## config.mk

```make
export PLATFORM = ihp-sg13g2
export DESIGN_NAME = mem_port_arbiter
export DESIGN_NICKNAME = d
export VERILOG_FILES = /design/src/rtl/cpu_pkg.sv /design/src/rtl/mem_array_16x8.sv /design/src/rtl/mem_port_arbiter.sv
export SDC_FILE = /design/constraint.sdc
export NUM_CORES = 1
export LEC_CHECK = 0
export ABC_AREA = 0
export BUFFER_PORTS_ARGS = -buffer_cell sg13g2_buf_2
export CAP_MARGIN = 20
export CORE_ASPECT_RATIO = 0.6
export CORE_MARGIN = 20
export CORE_UTILIZATION = 64
export DETAILED_ROUTE_END_ITERATION = 12
export PLACE_DENSITY = 0.87
export SYNTH_ARGS = -nofsm -noshare
export SYNTH_HDL_FRONTEND = slang
export SYNTH_SLANG_ARGS = --single-unit
```

## constraint.sdc

```tcl
create_clock -name clk -period 3.7 [get_ports clk]
set_clock_uncertainty 0.1 [all_clocks]
set_input_delay 0.74 -clock clk [delete_from_list [all_inputs] [get_ports clk]]
set_output_delay 0.74 -clock clk [all_outputs]
set_load 0.01 [all_outputs]
```

## src/rtl/cpu_pkg.sv

```systemverilog
// Shared CPU-side definitions: memory geometry, arbiter state encoding and
// requester port indices.
package cpu_pkg;

    localparam int ADDR_W = 4;
    localparam int DATA_W = 8;
    localparam int DEPTH  = 1 << ADDR_W;

    typedef enum logic [1:0] {
        ARB_IDLE = 2'd0,
        ARB_OWN0 = 2'd1,
        ARB_OWN1 = 2'd2
    } arb_state_e;

    localparam logic PORT_CORE = 1'b0;
    localparam logic PORT_LOAD = 1'b1;

endpackage

```

## src/rtl/mem_array_16x8.sv

```systemverilog
// Unified program/data storage: one access per cycle, synchronous write,
// registered read that holds its value between reads, async clear.
module mem_array_16x8 #(
    parameter int ADDR_W = cpu_pkg::ADDR_W,
    parameter int DATA_W = cpu_pkg::DATA_W,
    parameter int DEPTH  = cpu_pkg::DEPTH
) (
    input  logic              clk,
    input  logic              rst_n,
    input  logic              en_i,
    input  logic              we_i,
    input  logic [ADDR_W-1:0] addr_i,
    input  logic [DATA_W-1:0] wdata_i,
    output logic [DATA_W-1:0] rdata_o
);

    logic [DATA_W-1:0] mem_q [DEPTH];
    logic [DATA_W-1:0] rdata_q;

    always_ff @(posedge clk or negedge rst_n) begin
        if (!rst_n) begin
            for (int i = 0; i < DEPTH; i++) begin
                mem_q[i] <= '0;
            end
            rdata_q <= '0;
        end else if (en_i) begin
            if (we_i) begin
                mem_q[addr_i] <= wdata_i;
            end else begin
                rdata_q <= mem_q[addr_i];
            end
        end
    end

    assign rdata_o = rdata_q;

endmodule

```

## src/rtl/mem_port_arbiter.sv

```systemverilog
// Two-port round-robin arbiter in front of the unified memory, with a bounded
// ownership lock so core read-modify-write sequences are not interleaved.
module mem_port_arbiter #(
    parameter int ADDR_W   = cpu_pkg::ADDR_W,
    parameter int DATA_W   = cpu_pkg::DATA_W,
    parameter int DEPTH    = cpu_pkg::DEPTH,
    parameter int MAX_LOCK = 4
) (
    input  logic              clk,
    input  logic              rst_n,
    input  logic              req0,
    input  logic              we0,
    input  logic              lock0,
    input  logic [ADDR_W-1:0] addr0,
    input  logic [DATA_W-1:0] wdata0,
    output logic              gnt0,
    output logic              rvalid0,
    output logic [DATA_W-1:0] rdata0,
    input  logic              req1,
    input  logic              we1,
    input  logic              lock1,
    input  logic [ADDR_W-1:0] addr1,
    input  logic [DATA_W-1:0] wdata1,
    output logic              gnt1,
    output logic              rvalid1,
    output logic [DATA_W-1:0] rdata1,
    output logic              lock_err,
    output logic              busy
);

    import cpu_pkg::arb_state_e;
    import cpu_pkg::ARB_IDLE;
    import cpu_pkg::ARB_OWN0;
    import cpu_pkg::ARB_OWN1;
    import cpu_pkg::PORT_CORE;
    import cpu_pkg::PORT_LOAD;

    localparam int CNT_W = $clog2(MAX_LOCK + 1);

    arb_state_e        state_q, state_d;
    logic              rr_last_q, rr_last_d;
    logic [CNT_W-1:0]  lock_cnt_q, lock_cnt_d;
    logic              rvalid0_q, rvalid1_q;
    logic [DATA_W-1:0] rdata0_hold_q, rdata1_hold_q;

    logic              gnt0_raw, gnt1_raw;
    logic              lock_expired;
    logic              mem_en, mem_we;
    logic [ADDR_W-1:0] mem_addr;
    logic [DATA_W-1:0] mem_wdata, mem_rdata;

    // In IDLE a tie goes to the port that did not win last; an owner excludes the other port.
    always_comb begin
        gnt0_raw = 1'b0;
        gnt1_raw = 1'b0;
        unique case (state_q)
            ARB_IDLE: begin
                if (req0 && req1) begin
                    if (rr_last_q == PORT_LOAD) begin
                        gnt0_raw = 1'b1;
                    end else begin
                        gnt1_raw = 1'b1;
                    end
                end else begin
                    gnt0_raw = req0;
                    gnt1_raw = req1;
                end
            end
            ARB_OWN0: gnt0_raw = req0;
            ARB_OWN1: gnt1_raw = req1;
            default:  ;
        endcase
    end

    // Grants are masked while reset is held so nothing appears to be accepted.
    assign gnt0 = gnt0_raw & rst_n;
    assign gnt1 = gnt1_raw & rst_n;

    assign lock_expired = (state_q != ARB_IDLE) && (lock_cnt_q == CNT_W'(MAX_LOCK));
    assign lock_err     = lock_expired;
    assign busy         = (state_q != ARB_IDLE);

    always_comb begin
        state_d    = state_q;
        rr_last_d  = rr_last_q;
        lock_cnt_d = lock_cnt_q;
        unique case (state_q)
            ARB_IDLE: begin
                if (gnt0) begin
                    rr_last_d = PORT_CORE;
                    if (lock0) begin
                        state_d    = ARB_OWN0;
                        lock_cnt_d = CNT_W'(1);
                    end
                end else if (gnt1) begin
                    rr_last_d = PORT_LOAD;
                    if (lock1) begin
                        state_d    = ARB_OWN1;
                        lock_cnt_d = CNT_W'(1);
                    end
                end
            end
            ARB_OWN0: begin
                if (lock_expired || (gnt0 && !lock0)) begin
                    state_d    = ARB_IDLE;
                    rr_last_d  = PORT_CORE;
                    lock_cnt_d = '0;
                end else begin
                    lock_cnt_d = lock_cnt_q + CNT_W'(1);
                end
            end
            ARB_OWN1: begin
                if (lock_expired || (gnt1 && !lock1)) begin
                    state_d    = ARB_IDLE;
                    rr_last_d  = PORT_LOAD;
                    lock_cnt_d = '0;
                end else begin
                    lock_cnt_d = lock_cnt_q + CNT_W'(1);
                end
            end
            default: begin
                state_d    = ARB_IDLE;
                lock_cnt_d = '0;
            end
        endcase
    end

    always_ff @(posedge clk or negedge rst_n) begin
        if (!rst_n) begin
            state_q    <= ARB_IDLE;
            rr_last_q  <= PORT_LOAD;
            lock_cnt_q <= '0;
        end else begin
            state_q    <= state_d;
            rr_last_q  <= rr_last_d;
            lock_cnt_q <= lock_cnt_d;
        end
    end

    assign mem_en    = gnt0 | gnt1;
    assign mem_we    = gnt0 ? we0    : we1;
    assign mem_addr  = gnt0 ? addr0  : addr1;
    assign mem_wdata = gnt0 ? wdata0 : wdata1;

    mem_array_16x8 #(
        .ADDR_W (ADDR_W),
        .DATA_W (DATA_W),
        .DEPTH  (DEPTH)
    ) u_mem (
        .clk     (clk),
        .rst_n   (rst_n),
        .en_i    (mem_en),
        .we_i    (mem_we),
        .addr_i  (mem_addr),
        .wdata_i (mem_wdata),
        .rdata_o (mem_rdata)
    );

    // The array's read register is shared, so each port latches its own copy
    // on its rvalid cycle to keep rdata stable until its next read.
    always_ff @(posedge clk or negedge rst_n) begin
        if (!rst_n) begin
            rvalid0_q     <= 1'b0;
            rvalid1_q     <= 1'b0;
            rdata0_hold_q <= '0;
            rdata1_hold_q <= '0;
        end else begin
            rvalid0_q <= gnt0 & ~we0;
            rvalid1_q <= gnt1 & ~we1;
            if (rvalid0_q) begin
                rdata0_hold_q <= mem_rdata;
            end
            if (rvalid1_q) begin
                rdata1_hold_q <= mem_rdata;
            end
        end
    end

    assign rvalid0 = rvalid0_q;
    assign rvalid1 = rvalid1_q;
    assign rdata0  = rvalid0_q ? mem_rdata : rdata0_hold_q;
    assign rdata1  = rvalid1_q ? mem_rdata : rdata1_hold_q;

endmodule

```

* Word-level counts from Yosys, hierarchy flattened *
Index checks and enable logic that the tools add are counted.

storage, ports and cells
  bits in registers = 160
  bits in latches = 0
  RAM bits = 0
  bits in read-only memories = 0
  bits of input ports = 32
  output and inout bits = 22
  word-level logic and storage cells = 97
  memories kept = 0

cells by class
  add/sub/neg operators = 1
  multiply operators = 0
  divide/modulo/power cells = 0
  magnitude comparators = 2
  equal/unequal tests = 8
  shifts and indexed selects = 0
  multiplexer cells = 36
  bitwise gates (word level) = 9
  reductions and logical operators = 17

operator list
  cell                                                         number
  bitwise mux 128 bit                                          1
  2-to-1 mux 8 bit                                             6
  binary-select mux 8 bit (select 4 bit)                       1
  demux 8 bit (select 4 bit)                                   1
  2-to-1 mux 3 bit                                             6
  2-to-1 mux 2 bit                                             6
  2-to-1 mux 1 bit                                             9
  inequality test 3 bit (second input constant)                3
  case mux 3 bit (3 select lines)                              1
  case mux 2 bit (3 select lines)                              1
  >= comparator 5 bit (second input constant)                  1
  logical AND 1 bit                                            5
  less-than comparator 5 x 1 -> 1 bit (second input constant)  1
  inverter 4 -> 5 bit                                          1
  AND reduction 5 bit                                          1
  AND 1 bit                                                    4
  2-to-1 mux 4 bit                                             1
  inequality test 2 bit (second input constant)                2
  case mux 1 bit (2 select lines)                              2
  AND reduction 2 bit                                          2
  AND reduction 4 bit                                          1
  adder 3 x 1 -> 3 bit (second input constant)                 1
  == test 3 bit (second input constant)                        1
  inverter 1 bit                                               3
  10 further kinds                                             12

* Logic depth before layout (Yosys ltp) *
Gate-level depths: netlist of run 1.

  depth after elaboration = 11
  gate-level depth with buffers = 11
  gate-level depth less buffers = 8

* Modules after synthesis *
A second synthesis of run 1 with hierarchy kept.

second synthesis, totals
  cell total of the unflattened synthesis = 591
  area total of the unflattened synthesis = 14045.2 um^2

by module, submodules not included
  module            instances  cells an instance  area an instance (um^2)
  mem_array_16x8    1          482                11811.7
  mem_port_arbiter  1          109                2233.5

* Worst setup path after synthesis of run 1 *
OpenSTA, ideal clock, no wires.

  kind = input to output
  from = input req0
  to = output gnt0
  arrival = 1238 ps
  setup slack = 1622 ps
  cell stages on the path = 5
  buffers on the path = 2
  path through = nor2b_2 > nand3_1 > inv_2 > buf_8 > buf_2

on the way
  word-level cells in the longest chain between the ends = 4

RTL lines
  what                               RTL line                RTL
  start: declaration                 mem_port_arbiter.sv:11  input logic req0,
  logical AND 1 bit                  mem_port_arbiter.sv:58  if (req0 && req1) begin
  2-to-1 mux 1 bit                   mem_port_arbiter.sv:58
  case mux 1 bit (2 select lines) *  mem_port_arbiter.sv:56  unique case (state_q)
  AND 1 bit *                        mem_port_arbiter.sv:76  assign gnt0 = gnt0_raw & rst_n;
  end: declaration                   mem_port_arbiter.sv:16  output logic gnt0,

Every way passes the cells marked *; elsewhere a longest branch is shown, timed or not.

* Worst setup path after layout of run 1 *
Same ends and word-level chain as after synthesis.

==> results of run 1 <==
==> per-layer routing <==
layer,vias to the layer above,GRT usage,part of all wire,routed length (um)
Metal5,-,0,0.00098,27
Metal4,7,0.00570,0.055,1520
Metal3,277,0.169,0.45,12300
Metal2,2613,0.259,0.50,13700
Metal1,2478,-,-,-
==> state kept, by name (all words and copies together) (netlist names) <==
register	count
u_mem.mem_q	128
rdata0_hold_q	8
rdata1_hold_q	8
u_mem.rdata_o	8
lock_cnt_q	3
state_q	2
rr_last_q	1
rvalid0	1
rvalid1	1
==> through the flow <==
| step | setup slack, ns | power (mW) | instance area (sq um) | instances |
|---|---|---|---|---|
| detailed placement | 0.903 | 4.50 | 13700 | 644 |
| finish | 0.889 | 6.38 | 15200 | 693 |
| floorplan | 1.62 | 4.17 | 13400 | 583 |
| global route | 0.754 | 6.57 | 15200 | 693 |
| CTS | 0.889 | 6.37 | 15200 | 693 |
| global placement | 0.974 | 4.40 | 13700 | 644 |
==> final timing paths <==
kind / from / to / cells after the start / slack [ns]
worst max-delay path: req0 / gnt0 / 7 / 0.89
worst min-delay path: u_mem.mem_q[116]$_DFFE_PN0P_ / u_mem.mem_q[116]$_DFFE_PN0P_ / 1 / 0.22
worst max register to register: state_q[1]$_DFFE_PN0P_ / u_mem.mem_q[39]$_DFFE_PN0P_ / 7 / 1.42
worst min register to register: u_mem.mem_q[116]$_DFFE_PN0P_ / u_mem.mem_q[116]$_DFFE_PN0P_ / 1 / 0.22
max in group asynchronous: rst_n / u_mem.mem_q[127]$_DFFE_PN0P_ / 7 / 1.64
min in group asynchronous: rst_n / u_mem.mem_q[103]$_DFFE_PN0P_ / 2 / 0.80
==> worst register-to-register path, stage delays in order (launching register included) <==
cell	delay, ns
dfrbpq_1	0.25
nor2b_2	0.10
nand3_1	0.28
inv_2	0.18
a21oi_1	0.21
buf_1	0.22
nor2_1	0.54
mux2_1	0.28
==> kinds of logic after synthesis <==
group | Yosys count | share of synthesized area
flip-flops | 160 | 0.583
XOR/XNOR | 1 | 0.00108
buffers and inverters | 67 | 0.0539
AND/OR/NAND/NOR | 76 | 0.0570
multiplexers | 157 | 0.212
AO/OA/AOI/OAI | 122 | 0.0928
==> synth_stat cells <==
library cell	n
xnor2_1	1
inv_2	1
nor2b_2	1
dfrbpq_1	160
a21oi_2	1
nor3_1	5
buf_1	8
a21o_1	3
buf_8	3
or3_1	2
a22oi_1	70
buf_4	19
and2_1	7
nand2b_1	2
nor4_1	2
nand3b_1	2
buf_2	32
and3_1	2
nand3_1	5
nor2b_1	8
a21oi_1	45
inv_1	4
or2_1	2
nand2_1	1
o21ai_1	3
mux2_1	157
nor4_2	8
nor2_1	29
==> layout by cell type, fill, tap and decap left out <==
cell type / n
nor2_1: 29
buf_16: 16
buf_2: 53
nor4_1: 2
inv_2: 1
buf_8: 33
and2_1: 7
inv_1: 4
xnor2_1: 1
nand2b_1: 2
o21ai_1: 3
dfrbpq_1: 160
nand3b_1: 2
and3_1: 2
buf_1: 70
nor4_2: 8
or2_1: 2
a22oi_1: 70
a21oi_1: 45
nor2b_1: 8
nor3_1: 5
or3_1: 2
a21o_1: 3
nand3_1: 5
nor2b_2: 1
mux2_1: 157
nand2_1: 1
a21oi_2: 1
==> area by class of cell <==
class / count / area (sq um)
Clock buffer: 49 / 1500
Multi-Input combinational cell: 356 / 4880
Inverter: 5 / 29.0
Sequential cell: 160 / 7840
Fill cell: 680 / 4520
Timing Repair Buffer: 123 / 989
==> power by group through the flow <==
stage	clock, mW	sequential [mW]	combinational, mW
floorplan	0	3.47	0.700
detailed placement	0	3.57	0.937
finish	1.85	3.56	0.974
global route	1.92	3.60	1.05
global placement	0	3.53	0.874
CTS	1.84	3.56	0.969
==> flow_metrics.py, run 1 <==
metrics = {
    "routing": {
        "firstDrtPassIters": 5,
        "num_vias": 5375,
        "wl_um": 27600,
        "drt-initial-drc-count": 328,
        "drt-wirelength-per-cell_um": 39.8,
        "drc": 0,
        "avgViaCountPerCell": 7.76,
        "ant_nets": 0,
    },
    "place": {
        "gp_congestion": 0.481,
        "dp_hpwl_um": 19700,
        "numPortBuffers": 53,
    },
    "sta": {
        "drv_fanout": 1,
        "final-setup-viol-count": 0,
        "worstMarginPinSlew_ns": 0.707,
        "hold_violations": 0,
        "max_freq_ghz": 0.356,
        "min_period_ns": 2.81,
        "fin_tns_setup_ns": 0,
        "whs_ns": 0.216,
        "fin_crit_sh": 0.760,
        "rsz0062_at_grt": "no",
        "drv_slew": 0,
        "slew_headroom": 0.718,
    },
    "cts": {
        "postCtsSetupBuffers": 0,
        "clkSinkCount": 160,
        "clockBufferDepth": 3,
        "clkTransAtPathRegs_ns": 0.02,
        "cts_hold_buf": 0,
        "root_buffer": "buf_8",
        "numCtsBuffers": 49,
        "cts_tree": "built",
        "clk_latency_ns": 0.37,
        "h-tree-depth": 5,
        "cts_resized": 0,
    },
    "logic_synthesis": {
        "synth_top_area_share": 0.583,
        "yosysWarnings": 1,
        "seq_area_frac_synth": 0.583,
        "syn-num-nets": 615,
        "synth-seq-cells": 160,
        "synth_area_leaders": "dfrbpq_1 58%, mux2_1 21%, a22oi_1 5.7%",
        "syn_avg_cell_area_sq_um": 23.1,
        "yosys.area.top_type": "dfrbpq_1",
        "syn_area_sq_um": 13400,
        "netlist_instances": 583,
        "yosysUniqueCellTypes": 28,
    },
    "final_layout": {
        "diodes": 0,
        "fin_util": 0.771,
        "fin_nets": 727,
        "drive_gt1_frac": 0.163,
        "syn2layout_area_growth_pct": 13.4,
    },
    "worst_setup_path": {
        "cp_slowest_cell": "nand3_1",
        "path_buf_inv": 5,
        "crit_required_ns": 2.86,
        "worstPathArrival_ns": 1.97,
        "cpLargestDelayFamily": "buffers and inverters",
        "critPathMaxFanout": 8,
        "crit_path_cell_trace": "buf_2, nor2b_2, nand3_1, inv_2, buf_1, buf_1, buf_2",
        "crit_path_end_kind": "primary output",
        "critical_path_class": "in -> out",
        "critPathLaunchType": "input pin",
        "max_stage_delay_ns": 0.28,
    },
    "min_path": {
        "hold_path_class": "reg -> reg",
    },
    "global_route": {
        "antenna_found_initial": 0,
        "grt_pass1_vias": 5535,
        "grt_pass1_wl_um": 42000,
        "grt_usage": 0.106,
        "grt_max_degree": 17,
        "gr-total-overflow": 0,
    },
    "status": {
        "violations": "max-fanout violations",
        "status": "complete, but fails checks",
    },
    "die": {
        "dieHeight_um": 152,
        "initial_core_util": 0.680,
        "die_x_um": 227,
        "io_pins": 54,
        "die-area_sq_um": 34600,
        "core_region_area_sq_um": 19800,
        "num_rows": 28,
        "taps": 0,
    },
    "power": {
        "p_switching_mw": 1.30,
        "p_seq_frac": 0.558,
        "p_comb_frac": 0.153,
        "pwr_density_cell_nw_per_um2": 419,
        "pwr-share-clk": 0.289,
        "cell_internal_pwr_mw": 5.09,
        "swShare": 0.203,
        "leakage_nw": 417,
        "vdd_drop_max_mv": 7.57,
    },
    "flow_run": {
        "maxCapViolCount": 0,
    },
}
No activity file was read; power rests on OpenSTA's default activity.
==> run 2, diff against run 1 <==
--- a/config.mk
+++ b/config.mk
@@ -5,14 +5,14 @@
 export SDC_FILE = /design/constraint.sdc
 export NUM_CORES = 1
 export LEC_CHECK = 0
-export ABC_AREA = 0
+export ABC_AREA = 1
 export BUFFER_PORTS_ARGS = -buffer_cell sg13g2_buf_2
 export CAP_MARGIN = 20
 export CORE_ASPECT_RATIO = 0.6
 export CORE_MARGIN = 20
-export CORE_UTILIZATION = 64
+export CORE_UTILIZATION = 60
 export DETAILED_ROUTE_END_ITERATION = 12
-export PLACE_DENSITY = 0.87
+export PLACE_DENSITY = 0.82
 export SYNTH_ARGS = -nofsm -noshare
 export SYNTH_HDL_FRONTEND = slang
 export SYNTH_SLANG_ARGS = --single-unit
==> constraint.sdc (replaced) <==
create_clock -name clk -period 2.6 [get_ports clk]
set_clock_uncertainty 0.1 [all_clocks]
set_input_delay 0.52 -clock clk [delete_from_list [all_inputs] [get_ports clk]]
set_output_delay 0.52 -clock clk [all_outputs]
set_load 0.01 [all_outputs]
==> flow_metrics.py, run 2 <==
metrics = {
    "status": {
        "status": "complete, but fails checks",
        "violations": "max-fanout violations",
    },
    "global_route": {
        "gr-total-overflow": 0,
        "grt_pass1_vias": 6768,
        "grt_pass1_wl_um": 46100,
        "grt_max_degree": 17,
        "grt_usage": 0.102,
        "antenna_found_initial": 0,
    },
    "final_layout": {
        "syn2layout_area_growth_pct": 14.5,
        "drive_gt1_frac": 0.138,
        "regMostFlops": "u_mem.mem_q",
        "largest_register_ffs": 128,
        "final_cell_mix": "246 x nand2_1, 160 x dfrbpq_1, 140 x o21ai_1",
        "final_common_cell": "nand2_1",
        "diodes": 0,
        "fin_nets": 1120,
        "final_cells": 1086,
        "fillers": 1051,
    },
    "place": {
        "dp_hpwl_um": 21700,
        "gp_congestion": 0.482,
        "dp_cells": 1037,
        "numPortBuffers": 53,
        "post-place-ws_ns": 0.0625,
    },
    "sta": {
        "final-setup-viol-count": 0,
        "slew_headroom": 0.769,
        "drv_slew": 0,
        "worstMarginPinSlew_ns": 0.579,
        "max_freq_ghz": 0.458,
        "hold_violations": 0,
        "worst_slack_ns": 0.414,
        "fin_crit_sh": 0.841,
        "drv_fanout": 1,
        "fin_tns_setup_ns": 0,
        "rsz0062_at_grt": "no",
        "min_period_ns": 2.19,
    },
    "logic_synthesis": {
        "yosysWarnings": 1,
        "syn_area_sq_um": 14400,
        "netlist_instances": 933,
        "seq_area_frac_synth": 0.544,
        "synth_area_leaders": "dfrbpq_1 54%, nand2_1 12%, o21ai_1 8.8%",
        "synth_ff_type": "dfrbpq_1",
        "yosys.area.top_type": "dfrbpq_1",
        "yosysUniqueCellTypes": 23,
        "yosysMostFrequentCell": "nand2_1",
        "syn_avg_cell_area_sq_um": 15.4,
        "synth_common_cells": "246 x nand2_1, 160 x dfrbpq_1, 140 x o21ai_1",
        "synth-seq-cells": 160,
        "syn-num-nets": 965,
        "synth_top_area_share": 0.544,
    },
    "worst_setup_path": {
        "critical_path_class": "in -> reg",
        "crit_path_end_kind": "flop",
        "crit_path_cell_trace": "buf_2, nor2b_2, nand2_2, buf_2, buf_2, inv_2, nor2_1, inv_1, nand2_2, nor2_2, nand2_2, buf_1, o21ai_1",
        "critPathMaxFanout": 8,
        "crit_required_ns": 2.72,
        "critPathLaunchType": "input pin",
        "worstPathArrival_ns": 2.31,
        "cp_slowest_cell": "nor2_2",
        "max_stage_delay_ns": 0.22,
    },
    "cts": {
        "h-tree-depth": 5,
        "clockBufferDepth": 3,
        "clkTransAtPathRegs_ns": 0.03,
        "cts_tree": "built",
        "cts_resized": 0,
        "numCtsBuffers": 49,
        "clkSinkCount": 160,
        "postCtsSetupBuffers": 0,
        "root_buffer": "buf_8",
        "cts_hold_buf": 0,
        "clk_latency_ns": 0.37,
    },
    "die": {
        "taps": 0,
        "num_rows": 31,
        "initial_core_util": 0.616,
        "dieHeight_um": 160,
        "die_x_um": 240,
        "die-area_sq_um": 38400,
        "io_pins": 54,
        "core_region_area_sq_um": 23400,
    },
    "routing": {
        "drt-wirelength-per-cell_um": 27.1,
        "metal3_length_um": 14700,
        "num_vias": 6622,
        "avgViaCountPerCell": 6.10,
        "wl_metal4_um": 873,
        "ant_nets": 0,
        "wl_metal2_um": 13800,
        "firstDrtPassIters": 4,
        "drc": 0,
        "wl_um": 29400,
        "drt-initial-drc-count": 389,
    },
    "power": {
        "total_power_mw": 9.69,
        "leakage_nw": 550,
        "vdd_drop_max_mv": 8.51,
        "pwr_density_cell_nw_per_um2": 587,
    },
    "min_path": {
        "hold_path_class": "in -> reg",
    },
    "flow_run": {
        "maxCapViolCount": 0,
    },
}
## run 2: changes by cell type in the layout (fill, tap and decap cells not counted), moves of 8 or more
cell	before	now
nand2_2	0	24
inv_1	4	19
buf_1	70	99
nand2_1	1	246
nand2b_1	2	14
nand3_1	5	14
a21oi_1	45	19
a22oi_1	70	2
nor2_2	0	9
nor2b_1	8	113
mux2_1	157	0
nor4_2	8	0
o21ai_1	3	140
nor2_1	29	104
## run 2: power breakdown
group	total (mW)	internal [mW]	switching (mW)
logic	1.87	0.821	1.05
clock network	2.65	1.82	0.832
registers	5.17	4.83	0.341
## run 2: cell type report
cell class                 count  area (sq um)  area share
inverter                      25           154     0.00934
clock buffer                  49          1500      0.0911
multi-input combinational    693          5730       0.347
sequential                   160          7840       0.475
timing repair buffer         159          1280      0.0774
## run 2: path summary, 6_finish.rpt
path / startpoint / to / slack [ns] / cells past startpoint
max: rst_n / u_mem.mem_q[83]$_DFFE_PN0P_ / 0.41 / 13
min: we1 / rvalid1$_DFF_PN0_ / 0.18 / 2
max reg2reg: state_q[1]$_DFFE_PN0P_ / u_mem.mem_q[83]$_DFFE_PN0P_ / 0.48 / 14
min reg2reg: u_mem.mem_q[85]$_DFFE_PN0P_ / u_mem.mem_q[85]$_DFFE_PN0P_ / 0.19 / 2
max in group asynchronous: rst_n / u_mem.mem_q[38]$_DFFE_PN0P_ / 1.09 / 5
min in group asynchronous: rst_n / u_mem.mem_q[97]$_DFFE_PN0P_ / 0.33 / 1
## run 2: worst max-delay path, delay by kind of cell
family / cells / cell delay [ns]
and+or+nand+nor: 6 / 0.87
buffers and inverters: 6 / 0.78
AOI/OAI and AO/OA: 1 / 0.13
## run 2: routing by layer
metal	share of wire	up-vias	track usage
Metal4	0.030	0	0
Metal2	0.47	3066	0.228
Metal5	0	-	0
Metal1	-	3391	-
Metal3	0.50	165	0.185
## run 2: kinds of logic after synthesis
logic type	after synthesis	share of synthesized area
and+or+nand+nor	531	0.295
AOI/OAI and AO/OA	162	0.103
DFF	160	0.544
buffers and inverters	80	0.0585
## run 2: per-stage QoR
stage / hold slack, ns / instance area, sq um / utilization
after global placement: 0.175 / 15000 / 0.641
final: 0.185 / 16500 / 0.705
after global routing: 0.160 / 16500 / 0.705
after CTS: 0.167 / 16500 / 0.705
after detailed placement: 0.179 / 15000 / 0.641
after floorplan: 0.165 / 14400 / -
==> run 3, diff against run 2 <==
--- a/config.mk
+++ b/config.mk
@@ -10,9 +10,9 @@
 export CAP_MARGIN = 20
 export CORE_ASPECT_RATIO = 0.6
 export CORE_MARGIN = 20
-export CORE_UTILIZATION = 60
+export CORE_UTILIZATION = 54
 export DETAILED_ROUTE_END_ITERATION = 12
-export PLACE_DENSITY = 0.82
+export PLACE_DENSITY = 0.78
 export SYNTH_ARGS = -nofsm -noshare
 export SYNTH_HDL_FRONTEND = slang
 export SYNTH_SLANG_ARGS = --single-unit
==> constraint.sdc (replaced) <==
create_clock -name clk -period 1.8 [get_ports clk]
set_clock_uncertainty 0.1 [all_clocks]
set_input_delay 0.36 -clock clk [delete_from_list [all_inputs] [get_ports clk]]
set_output_delay 0.36 -clock clk [all_outputs]
set_load 0.01 [all_outputs]
==> flow_metrics.py, run 3 (same netlist as run 2, synthesis figures left out) <==
metrics = {
    "die": {
        "taps": 0,
        "die-area_sq_um": 41800,
        "io_pins": 54,
        "dieHeight_um": 167,
        "die_x_um": 251,
        "core_region_area_sq_um": 25500,
        "initial_core_util": 0.565,
        "num_rows": 32,
    },
    "global_route": {
        "gr-total-overflow": 0,
        "grt_usage": 0.102,
        "grt_pass1_vias": 7056,
        "grt_pass1_wl_um": 49100,
        "grt_max_degree": 17,
        "antenna_found_initial": 0,
    },
    "worst_setup_path": {
        "path_buf_inv": 5,
        "max_stage_delay_ns": 0.23,
        "worstPathArrival_ns": 1.87,
        "crit_path_cell_trace": "buf_2, buf_2, nand3_1, buf_4, nor2_1, nor2_1, inv_1, nand2_2, nor2_2, nand2_2, buf_4, nand2_1, o21ai_1",
        "crit_cells": 13,
        "crit_required_ns": 1.95,
        "critPathMaxFanout": 8,
        "crit_path_end_kind": "flop",
        "cpLargestDelayFamily": "simple AND/OR/NAND/NOR gates",
        "critPathLaunchType": "input pin",
        "critical_path_class": "in -> reg",
        "reg2reg_depth": 14,
        "cp_slowest_cell": "buf_2",
    },
    "place": {
        "dp_hpwl_um": 24100,
        "dp_cells": 1093,
        "gp_congestion": 0.491,
        "post-place-ws_ns": -0.308,
        "numPortBuffers": 53,
    },
    "sta": {
        "fin_crit_sh": 0.958,
        "slew_headroom": 0.900,
        "whs_ns": 0.0407,
        "min_period_ns": 1.72,
        "final-setup-viol-count": 0,
        "drv_slew": 0,
        "worstMarginPinSlew_ns": 0.251,
        "drv_fanout": 1,
        "hold_violations": 0,
        "max_freq_ghz": 0.580,
        "worst_slack_ns": 0.0756,
    },
    "status": {
        "violations": "max-fanout violations",
        "status": "complete, but fails checks",
    },
    "cts": {
        "root_buffer": "buf_8",
        "cts_hold_buf": 0,
        "clkTransAtPathRegs_ns": 0.03,
        "cts_tree": "built",
        "clk_latency_ns": 0.37,
        "h-tree-depth": 5,
        "clockBufferDepth": 3,
        "clkSinkCount": 160,
        "numCtsBuffers": 49,
    },
    "routing": {
        "drt-wirelength-per-cell_um": 28.0,
        "avgViaCountPerCell": 5.98,
        "metal3_length_um": 16500,
        "num_vias": 6892,
        "drt-initial-drc-count": 386,
        "wl_metal4_um": 674,
        "ant_nets": 0,
        "firstDrtPassIters": 5,
        "wl_metal2_um": 15100,
        "wl_um": 32300,
        "drc": 0,
    },
    "power": {
        "p_comb_frac": 0.218,
        "leakage_nw": 628,
        "p_seq_frac": 0.517,
        "swShare": 0.231,
        "cell_internal_pwr_mw": 11.1,
        "pwr_density_cell_nw_per_um2": 809,
        "pwr-share-clk": 0.265,
        "vdd_drop_max_mv": 10.2,
        "p_switching_mw": 3.34,
    },
    "final_layout": {
        "regMostFlops": "u_mem.mem_q",
        "final_cells": 1153,
        "fin_nets": 1187,
        "syn2layout_area_growth_pct": 23.9,
        "final_common_cell": "nand2_1",
        "largest_register_ffs": 128,
        "drive_gt1_frac": 0.227,
        "diodes": 0,
        "final_cell_mix": "237 x nand2_1, 159 x dfrbpq_1, 140 x o21ai_1",
    },
    "min_path": {
        "holdPathStages": 2,
        "hold_path_class": "in -> reg",
    },
    "flow_run": {
        "maxCapViolCount": 0,
    },
}
[run 3: changes by cell type in the layout (fill, tap and decap cells not counted), sizes merged]
| cell | previous run | this run |
|---|---|---|
| buf | 208 | 275 |
[run 3: repair_timing]
item,CTS,global route
endpoints found under the setup margin,42,134
pin swaps,3,19
resized for setup,4,36
setup buffers,6,6
endpoints found under the hold margin,0,0
[run 3: through the flow]
step                power [mW]   util  instance area, sq um  TNS [ns]
detailed placement        10.5  0.633                 16100    -39.06
global placement          10.4  0.633                 16100    -32.94
floorplan                 9.25      -                 14400         0
global route              15.0  0.701                 17900   -0.0736
CTS                       14.4  0.695                 17700         0
finish                    14.4  0.701                 17900         0
[run 3: power groups by stage]
stage,clock (mW),combinational (mW),sequential (mW)
global placement,0,2.91,7.46
floorplan,0,1.93,7.32
finish,3.82,3.15,7.47
detailed placement,0,3.00,7.49
global route,4.00,3.47,7.56
CTS,3.84,3.05,7.46
[run 3: path summary, 6_finish.rpt]
check / startpoint / slack [ns] / to
worst max-delay path: rst_n / 0.08 / u_mem.mem_q[71]$_DFFE_PN0P_
worst min-delay path: we1 / 0.04 / rvalid1$_DFF_PN0_
worst max register to register: state_q[0]$_DFFE_PN0P_ / 0.08 / u_mem.mem_q[80]$_DFFE_PN0P_
worst min register to register: u_mem.mem_q[88]$_DFFE_PN0P_ / 0.19 / u_mem.mem_q[88]$_DFFE_PN0P_
max in group asynchronous: rst_n / 0.09 / u_mem.mem_q[28]$_DFFE_PN0P_
min in group asynchronous: rst_n / 0.39 / u_mem.mem_q[49]$_DFFE_PN0P_
[run 3: area by class of cell]
| class | instances | area [sq um] |
|---|---|---|
| Sequential cell | 160 | 7840 |
| Fill cell | 1123 | 7630 |
| Multi-Input combinational cell | 693 | 5820 |
| Inverter | 25 | 154 |
| Clock buffer | 49 | 1500 |
| Timing Repair Buffer | 226 | 2540 |
[run 3: worst register-to-register path, stage by stage, from the launching register on]
cell and delay (ns):
dfrbpq_1 0.19, inv_4 0.04, nand3_1 0.11, nand2_2 0.10, buf_4 0.15, nand2b_1 0.08
o21ai_1 0.06, buf_2 0.12, inv_2 0.04, nor2_2 0.10, buf_1 0.13, nand2_2 0.10
buf_1 0.14, nand2_1 0.07, o21ai_1 0.07
[run 3: metal layers]
| metal | part of all wire | GRT usage |
|---|---|---|
| Metal2 | 0.47 | 0.219 |
| Metal3 | 0.51 | 0.192 |
| Metal4 | 0.021 | 0.000927 |
| Metal5 | 0.0018 | 0 |
